File: src/rtl/shift_unit.sv
// Multi-cycle programmable shifter (SLL/SRL/SRA/ROL) with start/busy/done handshake.
// Up to Step bit positions are shifted per clock; the result is held in out until the next completion.
module shift_unit #(
    parameter int Width = 32,
    parameter int Step  = 1,
    parameter int ShW   = $clog2(Width)
) (
    input  logic             clk,
    input  logic             reset,
    input  logic             start,
    input  logic [1:0]       mode,
    input  logic [Width-1:0] In,
    input  logic [ShW-1:0]   shamt,
    output logic             busy,
    output logic             done,
    output logic [Width-1:0] out
);

    typedef enum logic [1:0] {
        IDLE  = 2'b00,
        SHIFT = 2'b01,
        DONE  = 2'b10
    } state_t;

    typedef enum logic [1:0] {
        SLL = 2'b00,
        SRL = 2'b01,
        SRA = 2'b10,
        ROL = 2'b11
    } mode_t;

    // One extra bit so Step == Width (a power of two) is representable.
    localparam logic [ShW:0] StepV  = (ShW + 1)'(Step);
    localparam logic [ShW:0] WidthV = (ShW + 1)'(Width);

    state_t             state_q, state_d;
    mode_t              mode_q, mode_d;
    logic [Width-1:0]   work_q, work_d;
    logic [ShW-1:0]     rem_q, rem_d;
    logic [Width-1:0]   out_d;
    logic [ShW:0]       rem_ext;
    logic [ShW:0]       step_n;
    logic [Width-1:0]   shifted;
    logic               accept;

    // Per-cycle shift by n = min(Step, remaining); n is never 0 while in SHIFT.
    always_comb begin
        rem_ext = {1'b0, rem_q};
        step_n  = (rem_ext > StepV) ? StepV : rem_ext;
        shifted = work_q;
        unique case (mode_q)
            SLL: shifted = work_q << step_n;
            SRL: shifted = work_q >> step_n;
            SRA: shifted = $signed(work_q) >>> step_n;
            ROL: shifted = (work_q << step_n) | (work_q >> (WidthV - step_n));
            default: shifted = work_q;
        endcase
    end

    always_comb begin
        state_d = state_q;
        mode_d  = mode_q;
        work_d  = work_q;
        rem_d   = rem_q;
        out_d   = out;
        accept  = start && (state_q != SHIFT);

        unique case (state_q)
            SHIFT: begin
                work_d = shifted;
                rem_d  = rem_q - step_n[ShW-1:0];
                if (rem_q == step_n[ShW-1:0]) begin
                    out_d   = shifted;
                    state_d = DONE;
                end
            end
            DONE:    state_d = IDLE;
            default: state_d = state_q;
        endcase

        // A request in IDLE or DONE overrides the default next state.
        if (accept) begin
            work_d = In;
            mode_d = mode_t'(mode);
            rem_d  = shamt;
            if (shamt == '0) begin
                out_d   = In;
                state_d = DONE;
            end else begin
                state_d = SHIFT;
            end
        end
    end

    always_ff @(posedge clk) begin
        if (reset) begin
            state_q <= IDLE;
            mode_q  <= SLL;
            work_q  <= '0;
            rem_q   <= '0;
            out     <= '0;
            busy    <= 1'b0;
            done    <= 1'b0;
        end else begin
            state_q <= state_d;
            mode_q  <= mode_d;
            work_q  <= work_d;
            rem_q   <= rem_d;
            out     <= out_d;
            busy    <= (state_d == SHIFT);
            done    <= (state_d == DONE);
        end
    end

endmodule

File: config.mk
export PLATFORM = asap7
export DESIGN_NAME = shift_unit
export DESIGN_NICKNAME = d
export VERILOG_FILES = /design/src/rtl/shift_unit.sv
export SDC_FILE = /design/constraint.sdc
export NUM_CORES = 1
export LEC_CHECK = 0
export ABC_AREA = 1
export BUFFER_PORTS_ARGS = -buffer_cell BUFx2_ASAP7_75t_R
export CAP_MARGIN = 20
export CORE_MARGIN = 2
export CORE_UTILIZATION = 50
export CORNER = WC
export CTS_BUF_LIST = BUFx8_ASAP7_75t_R
export CTS_CLUSTER_SIZE = 8
export DETAILED_ROUTE_END_ITERATION = 12
export PLACE_DENSITY = 0.8
export SLEW_MARGIN = 0
export SYNTH_ARGS = -nofsm -noshare
export SYNTH_HDL_FRONTEND = slang
export SYNTH_SLANG_ARGS = --single-unit
File: constraint.sdc
# times in ps, capacitances in fF
create_clock -name clk -period 590 [get_ports clk]
set_clock_uncertainty 15 [all_clocks]
set_input_delay 59 -clock clk [delete_from_list [all_inputs] [get_ports clk]]
set_output_delay 59 -clock clk [all_outputs]
set_load 0.5 [all_outputs]
Yosys cells after proc, flatten, opt, wreduce, memory -nomap -nowiden. Cells that the tools add are included.

Register bits: 75. Bits in read-only memories: 0. Word-level logic and storage cells: 42. Latch bits: 0. Input port bits: 42. Memories kept: 0. Output and inout port bits: 34. RAM bits: 0.

Multiplexer cells: 14. Magnitude comparators: 1. $mul: 0. Reductions and logical operators: 4. Bitwise logic cells: 1. Divide/modulo/power cells: 0. Add/sub/neg operators: 2. Equal/unequal tests: 9. Shift operators: 4.

Operator list (number): $mux 32 (6); $pmux 32 s4 (1); $or 32x32->32 (1); $shl 32x5->32 (1); $shr 32x5->32 (1); $shr 32x6->32 (1); $sshr 32x5->32 (1); $mux 5 (3); $eq 2x2->1 const B (4); $eq 2x1->1 const B (3); $mux 2 (3); $sub 6x5->6 const A (1); $eq 5x5->1 (1); $gt 5x1->1 const B (1); $logic_not 5->1 (1); $sub 5x5->5 (1); $pmux 2 s2 (1); $logic_not 2->1 (1); $ne 2x1->1 const B (1); $reduce_bool 2->1 (1); $logic_and 1x1->1 (1).

Logic depth before layout (Yosys ltp). Gate-level depths: netlist of run 1.

Depth after elaboration: 10. Depth in mapped cells: 8. Gate-level depth less buffers: 8.

Least setup slack after synthesis of run 1. Ideal clock, no wire load.

Kind: flip-flop to flip-flop. Start point: register state_q[0]. End point: register out[0]. Library setup time: 29.9 ps. Path buffers: 2. Path slack: 183.4 ps. Data arrival time: 361.7 ps. Cell stages (with the launch flop): 8. Period minus slack after synthesis: 406.6 ps. Data required time: 545.1 ps. Cells stage by stage: DFFHQNx1 -> OAI21x1 -> NOR3x1 -> BUFx6f -> BUFx6f -> AOI21x1 -> OAI21x1 -> AOI21x1.

Longest elaborated chain between the ends: 4. Elaborated cells between the ends (all ways): 6. Those cells by class: eq/ne (2); mux (3); reduce/logical (1).

RTL lines: from (decl) (RTL line 36) `state_t state_q, state_d;`; from (signal assigned) (RTL line 105) `state_q <= state_d;`; $eq 2x1->1 (RTL line 68) `unique case (state_q)`; $mux 32 (RTL line 68); $mux 32 (RTL line 86) `if (shamt == '0) begin`; $mux 32 * (RTL line 82) `if (accept) begin`; to (signal assigned) (RTL line 109) `out <= out_d;`; to (decl) (RTL line 16) `output logic [Width-1:0] out`.

Every way passes the cells marked *; elsewhere a longest branch is shown, timed or not. A chain may end at the register's enable or synchronous reset.

Worst setup path in the final report of run 1.
Start point: register state_q[0]. End point: register out[8].

The elaborated chain is that of the path after synthesis.

==> results of run 1 <==
-- flip-flops by register name, summed over array words and instances, names as in the netlist --
signal	cells
work_q	32
busy	1
mode_q	2
out	32
state_q	2
done	1
rem_q	5
-- cells in the final DEF, fill, tap and decap left out, types with 10 or more instances in the layout --
| master | count |
|---|---|
| AND3x1 | 10 |
| AOI21x1 | 71 |
| AOI22x1 | 32 |
| BUFx2 | 83 |
| BUFx8 | 10 |
| DFFHQNx1 | 74 |
| INVx1 | 81 |
| NAND2x1 | 48 |
| NAND3x1 | 34 |
| NOR2x1 | 35 |
| OA21x2 | 32 |
| OAI21x1 | 117 |
-- where the power goes --
part,total [W],internal [W],switching [W]
Combinational,0.000135,0.0000398,0.0000949
Clock,0.0000917,0.0000474,0.0000442
Sequential,0.000140,0.000134,0.00000551
Total,0.000367,0.000222,0.000145
-- cells by family after synthesis --
logic type / share of synthesized area
XOR/XNOR: 0.00424
AO/OA/AOI/OAI: 0.405
flip-flops: 0.289
AND/OR/NAND/NOR: 0.203
buffers and inverters: 0.0996
-- worst paths after layout --
path              start          to  slack (ps)  depth (start not counted)
min reg2reg     out[31]     out[31]          85                          2
max reg2reg  state_q[0]      out[8]          96                          6
max          state_q[0]      out[8]          96                          6
min              In[16]  work_q[16]           4                          3
-- stage by stage --
step / cells / util / area (sq um) / setup WS [ps]
2_1_floorplan: 609 / - / 75.7 / 183
3_3_place_gp: 743 / 0.563 / 81.6 / 121
3_5_place_dp: 743 / 0.563 / 81.6 / 107
4_1_cts: 759 / 0.578 / 83.8 / 95.2
5_1_grt: 759 / 0.578 / 83.8 / 76.4
6_report: 759 / 0.578 / 83.8 / 95.7
-- cell type report --
cell class,instances,area (sq um),area share
well taps,88,2.57,0.0306
flip-flops and latches,75,21.9,0.261
inverters,85,3.81,0.0454
multi-input cells,403,46.3,0.553
clock buffers,10,1.75,0.0209
clock inverters,6,0.379,0.00453
repair buffers,92,7.09,0.0846
-- worst max-delay path: cells and delay by family, from the launching register on --
kind / cells / cell delay [ps]
flip-flops: 1 / 108
AND/OR/NAND/NOR: 2 / 145
buffers and inverters: 1 / 76
AO/OA/AOI/OAI: 3 / 131
-- routing by layer --
layer  vias up  global-route usage  wire, um
M7           -                   0         0
M6           0                   0         0
M5           0              0.0229        59
M4          51              0.0232       155
M3         298               0.149       786
M2        2997               0.168       589
M1        2157                   -         -
==> flow_summary_export.csv, run 1 <==
group,metric,value,unit
synth,synthesis.nets,651,
worst_setup_path,worstPathArrival,544,ps
global_routing,grt_max_degree,38,
hold_path,hold_path_class,"input pin to flip-flop",
synth,synth_cells,609,
synth,yosys_warnings,1,
routing,dr.pass1.iters,4,
layout,nets,708,
synth,netlist_area,75.7,sq um
floorplanning,io_pins,76,
worst_setup_path,startpoint_type,"flip-flop",
synth,synth_top_cell_by_area,"DFFHQNx1",
synth,synth_commonest_cells,"117 x OAI21x1, 81 x INVx1, 75 x DFFHQNx1",
global_routing,grt_pass1_wl,2620,um
sta,period_share,0.838,
clock_network,cts_buffers,9,
sta,worst_slew_pin_slew,246,ps
worst_setup_path,crit_path_cell_trace,"OAI21x1 > NOR3x1 > BUFx6f > NAND2x1 > OA21x2 > AOI21x1",
synth,synth.distinct_cells,27,
layout,diodes,0,
synth,synth_area_per_cell,0.124,sq um
clock_network,cts-resized-gates,0,
sta,max_freq,2020,MHz
worst_setup_path,cp_max_fo,20,
sta,rsz0062_at_grt,"false",
routing,vias,5503,
routing,drt_first_iter_violations,126,
floorplanning,start_util,0.522,
synth,async_reset_ff_frac,0,
worst_setup_path,crit_required,640,ps
routing,wl_per_cell,2.09,um
worst_setup_path,endpoint_kind,"flip-flop",
worst_setup_path,setup.worst_path.class,"flip-flop to flip-flop",
power,peakVddDrop,0.00166,V
global_routing,gr-total-overflow,0,
routing,routed_wirelength,1590,um
flow_run,drv_cap,0,
sta,slew_headroom,0.232,
floorplanning,fp.dieH,16.3,um
global_routing,grt_pass1_vias,5287,
run_status,status,"finished clean",
synth,synth_ff_type,"DFFHQNx1",
routing,ant_nets,0,
place,gp_congestion,0.558,
clock_network,tritoncts,"built",
clock_network,post-cts-setup-buffers,0,
place,io_buffers,75,
layout,drive_gt1_frac,0.234,
clock_network,htreeDepth,3,
synth,ys_seq_area_frac,0.289,
synth,ys_ff_latch,75,
sta,hold_violations,0,
sta,final.min_clock_period,494,ps
clock_network,hold_buffers,0,
synth,synth_most_common_cell,"OAI21x1",
synth,synth_top_cells_by_area,"DFFHQNx1 29%, OAI21x1 18%, AOI21x1 11%",
routing,vias_per_cell,7.25,
floorplanning,die_area,266,sq um
power,p_total,0.000367,W
clock_network,clkSinkCount,75,
sta,slew_violations,0,
synth,synthDominantCellAreaShare,0.289,
floorplanning,core-area,145,sq um
clock_network,clk_path_buf_depth,2,
worst_setup_path,cp_slowest_stage_delay,118,ps
floorplanning,die_w,16.3,um
clock_network,clock_latency,77,ps
layout,areaGrowthSynthToFinish,10.7,%
routing,drc,0,
power,cellPowerDensity,4380,nW/um^2
sta,hold_ws,4.31,ps
sta,fin_setup_tns,0,ps
floorplanning,rows,44,
clock_network,clkTransAtPathRegs,25,ps
sta,setup_viol,0,
clock_network,clock_tree.root_cell,"BUFx8",
place,dp_hpwl,1160,um
layout,fill_cells,758,
power,p_leak,985,nW
worst_setup_path,worst_path_max_delay_cell,"NOR3x1",
global_routing,grt_usage,0.0747,
Note: power is estimated with default switching activity, not from simulation.
==> run 2: changes to the inputs <==
PLACE_DENSITY = 0.83   (was 0.8)
clock period = 440 ps   (was 590 ps; I/O delays follow)
==> run 2 against run 1 <==
Die area unchanged. Non-clock buffer count is 54 higher. First-iteration DRC count fell by 7.9%. Clock power rose by 41%. Total power grew 39%. Sequential share of layout area is 1.3 points lower. Critical path depth rose by 1. Cell count up 7.1%. Routed wire length increased by 4.0%. Critical path type unchanged. Critical endpoint is now out[24]. Highest routed layer unchanged.
==> flow_summary_export.csv, run 2 (synthesized netlist as in run 1, its figures left out) <==
group,metric,value,unit
run_status,status,"finished clean",
layout,multi_input_area,46.3,sq um
global_routing,grt_max_degree,41,
power,peakVddDrop,0.00196,V
place,dp_hpwl,1200,um
floorplanning,fp.dieH,16.3,um
routing,ant_nets,0,
routing,routed_wirelength,1650,um
clock_network,cts_buffers,9,
global_routing,grt_pass1_wl,2680,um
sta,final.min_clock_period,428,ps
sta,rsz0062_at_grt,"false",
clock_network,clock_latency,78,ps
routing,drt_first_iter_violations,116,
sta,period_share,0.972,
worst_setup_path,crit_required,490,ps
flow_run,drv_cap,0,
clock_network,clkTransAtPathRegs,25,ps
routing,vias_per_cell,7.12,
routing,dr.pass1.iters,3,
layout,diodes,0,
worst_setup_path,setup.worst_path.class,"flip-flop to flip-flop",
clock_network,clk_path_buf_depth,2,
floorplanning,rows,44,
routing,drc,0,
floorplanning,start_util,0.522,
floorplanning,io_pins,76,
sta,hold_violations,0,
clock_network,htreeDepth,3,
layout,layout_common_cells,"131 x BUFx2, 117 x OAI21x1, 80 x INVx1",
layout,reg_top3,"out: 32 flops, work_q: 32 flops, rem_q: 5 flops",
sta,worst_slew_pin_slew,273,ps
layout,drive_gt1_frac,0.294,
sta,slew_violations,0,
layout,layout_commonest_cell,"BUFx2",
power,p_leak,1050,nW
layout,fill_cells,733,
worst_setup_path,endpoint_kind,"flip-flop",
global_routing,gr-total-overflow,0,
place,gp_congestion,0.562,
clock_network,clock_tree.root_cell,"BUFx8",
layout,areaGrowthSynthToFinish,16.5,%
place,place_area,82.8,sq um
hold_path,hold_path_class,"input pin to flip-flop",
layout,layout.area.seq,21.9,sq um
floorplanning,die_w,16.3,um
routing,wl_per_cell,2.03,um
clock_network,tritoncts,"built",
power,cellPowerDensity,5790,nW/um^2
worst_setup_path,cp_max_fo,15,
global_routing,grt_pass1_vias,5559,
sta,slew_headroom,0.148,
layout,fin_area,88.2,sq um
worst_setup_path,startpoint_type,"flip-flop",
global_routing,grt_usage,0.0765,
place,io_buffers,75,
layout,nets,762,
sta,fin_setup_tns,0,ps
worst_setup_path,worstPathArrival,478,ps
sta,setup_viol,0,
routing,vias,5786,
clock_network,clkSinkCount,75,
floorplanning,core-area,145,sq um
sta,max_freq,2340,MHz
floorplanning,die_area,266,sq um
[run 2: worst paths after layout]
check / from / to / slack (ps) / cells past startpoint
setup / recovery: rem_q[4] / out[24] / 12 / 7
hold / removal: start / state_q[0] / 6 / 3
setup reg to reg: rem_q[4] / out[24] / 12 / 7
hold reg to reg: out[0] / out[0] / 83 / 3
[run 2: worst max-delay path, stage by stage, from the launching register on]
cell      delay [ps]
DFFHQNx1          87
NAND2x1           45
NOR2x2            43
BUFx2             88
NAND3x1           49
OAI21x1           33
OAI21x1           26
AOI21x1           20
[run 2: report_power, final]
part	switching, W	internal, W
combinational	0.000132	0.0000623
clock	0.0000592	0.0000694
sequential	0.00000659	0.000180
[run 2: metrics by stage]
step	power (W)	hold WS (ps)	utilization	setup slack (ps)	cells
after global placement	0.000377	72.9	0.571	16.7	756
after floorplan	0.000349	40.1	-	33.4	609
final	0.000510	5.68	0.608	12.1	813
after CTS	0.000509	3.39	0.605	9.12	809
after global routing	0.000527	6.67	0.608	0.439	813
after detailed placement	0.000380	73.4	0.571	3.66	756
[run 2: area by class of cell]
cell class	instances	share of cell area
Multi-Input combinational cell	403	0.526
Clock buffer	11	0.0218
Sequential cell	75	0.248
Tap cell	88	0.0291
Inverter	85	0.0433
Clock inverter	5	0.00380
Timing Repair Buffer	146	0.128
[run 2: repair_timing]
item	4_1_cts	5_1_grt
resized for setup	0	2
setup endpoints to repair	0	22
setup buffers	0	4
hold endpoints to repair	38	0
hold buffers	37	0
[run 2: metal layers]
metal  global-route usage  wire, um
M2                  0.167       601
M3                  0.153       809
M4                 0.0241       176
M5                 0.0279        65
M6                      0         0
M7                      0         0
==> run 3: changes to the inputs <==
PLACE_DENSITY = 0.8   (was 0.83)
clock period = 425 ps   (was 440 ps; I/O delays follow)
==> run 3 against run 2 <==
Count of clock-buffer cells in the layout unchanged. Die area is the same. Fmax increased by 4.1%. Via count down 0.45%. Sequential share of layout area grew 0.066 points. Critical endpoint is now out[26]. Highest routed layer unchanged.
==> flow_summary_export.csv, run 3 (synthesized netlist as in run 1, its figures left out) <==
group,metric,value,unit
run_status,status,"finished clean",
routing,drt_first_iter_violations,148,
hold_path,whs_path_depth,3,
global_routing,grt_pass1_vias,5519,
global_routing,grt_pass1_wl,2680,um
clock_network,clock_tree.root_cell,"BUFx8",
worst_setup_path,crit_required,460,ps
hold_path,hold_path_class,"input pin to flip-flop",
clock_network,htreeDepth,3,
floorplanning,fp.dieH,16.3,um
clock_network,cts_buffers,9,
layout,fill_cells,747,
layout,layout_common_cells,"122 x BUFx2, 117 x OAI21x1, 83 x INVx1",
sta,worst_slew_pin_slew,237,ps
routing,drc,0,
place,place_worst_setup_slack,8.29,ps
floorplanning,die_area,266,sq um
worst_setup_path,rr_worst_depth,8,
worst_setup_path,setup.worst_path.class,"flip-flop to flip-flop",
sta,setup_viol,0,
sta,slew_headroom,0.258,
routing,wl_per_cell,1.99,um
worst_setup_path,endpoint_kind,"flip-flop",
sta,hold_violations,0,
sta,max_freq,2430,MHz
power,peakVddDrop,0.00172,V
worst_setup_path,r2r-start,"rem_q[1]",
sta,hold_ws,4.69,ps
routing,vias_per_cell,7.09,
routing,routed_wirelength,1620,um
worst_setup_path,cp_max_fo,12,
clock_network,clock_latency,77,ps
power,cellPowerDensity,5950,nW/um^2
flow_run,drv_cap,0,
floorplanning,core-area,145,sq um
clock_network,clk_path_buf_depth,2,
global_routing,gr-total-overflow,0,
hold_path,hp-start,"start",
worst_setup_path,regToRegSetupSlack,14,ps
worst_setup_path,worstPathArrival,446,ps
floorplanning,io_pins,76,
routing,vias,5760,
sta,slew_violations,0,
clock_network,tritoncts,"built",
layout,drive_gt1_frac,0.287,
layout,diodes,0,
sta,period_share,0.967,
floorplanning,start_util,0.522,
place,dp_hpwl,1190,um
hold_path,min_to,"state_q[0]",
worst_setup_path,reg2reg_to,"out[26]",
place,io_buffers,75,
routing,ant_nets,0,
clock_network,clkTransAtPathRegs,24,ps
floorplanning,rows,44,
place,dpl.cell_count,759,
sta,final.min_clock_period,411,ps
routing,dr.pass1.iters,4,
power,p_leak,1050,nW
sta,fin_setup_tns,0,ps
layout,final_cell_count_no_fill,812,
worst_setup_path,startpoint_type,"flip-flop",
layout,reg_top3,"out: 32 flops, work_q: 32 flops, rem_q: 5 flops",
clock_network,clkSinkCount,75,
floorplanning,die_w,16.3,um
layout,layout_commonest_cell,"BUFx2",
global_routing,grt_usage,0.0761,
global_routing,grt_max_degree,44,
power,p_total,0.000523,W
sta,layout_setup_ws,14.1,ps
layout,areaGrowthSynthToFinish,16.2,%
place,gp_congestion,0.567,
layout,nets,761,
[run 3: changes by cell type in the layout (fill, tap and decap cells not counted), sizes merged]
cell and delta:
BUF -1
[run 3: worst max path at each step]
| stage | startpoint | to | slack (ps) | cells after the start |
|---|---|---|---|---|
| final | rem_q[1] | out[26] | 14 | 8 |
| after global routing | state_q[1] | out[19] | -2 | 8 |
| after detailed placement | state_q[0] | out[23] | 8 | 7 |
| after global placement | state_q[0] | out[19] | 22 | 7 |
| after floorplan | state_q[0] | out[0] | 18 | 7 |
| after CTS | state_q[0] | out[23] | 0.6 | 7 |
[run 3: power by group]
| part | internal (W) | switching (W) | leakage [nW] |
|---|---|---|---|
| registers | 0.000187 | 0.00000645 | 199 |
| clock network | 0.0000704 | 0.0000575 | 38.8 |
| logic | 0.0000655 | 0.000135 | 812 |
[run 3: per-stage QoR]
| stage | instance area (sq um) | utilization |
|---|---|---|
| 2_1_floorplan | 75.7 | - |
| 3_3_place_gp | 83.0 | 0.573 |
| 3_5_place_dp | 83.0 | 0.573 |
| 4_1_cts | 87.7 | 0.605 |
| 5_1_grt | 87.9 | 0.606 |
| 6_report | 87.9 | 0.606 |
[run 3: layer usage]
layer / vias to the layer above / global-route usage / wire length [um]
M1: 2263 / - / -
M2: 3081 / 0.171 / 586
M3: 356 / 0.154 / 797
M4: 60 / 0.0228 / 173
M5: 0 / 0.0207 / 58
M6: 0 / 0 / 0
M7: - / 0 / 0
[run 3: layout make-up]
cell class | count | area, sq um | area share
inverters | 85 | 3.81 | 0.0433
well taps | 88 | 2.57 | 0.0292
clock inverters | 5 | 0.248 | 0.00282
flip-flops and latches | 75 | 21.9 | 0.249
clock buffers | 11 | 1.92 | 0.0219
repair buffers | 145 | 11.2 | 0.128
multi-input cells | 403 | 46.3 | 0.526
[run 3: timing repair]
| item | 4_1_cts | 5_1_grt |
|---|---|---|
| gates resized for setup | 0 | 2 |
| setup buffers | 0 | 2 |
| endpoints found under the setup margin | 0 | 27 |
| hold endpoints to repair | 37 | 0 |
| hold buffers | 35 | 0 |
[run 3: critical path: stages, from the launching register on]
cell and delay (ps):
DFFHQNx1 85, NAND2x1 41, NOR2x2 37, AND2x2 44, INVx2 19, NAND2x2 26, BUFx3 51, OA21x2 44
AOI21x1 18
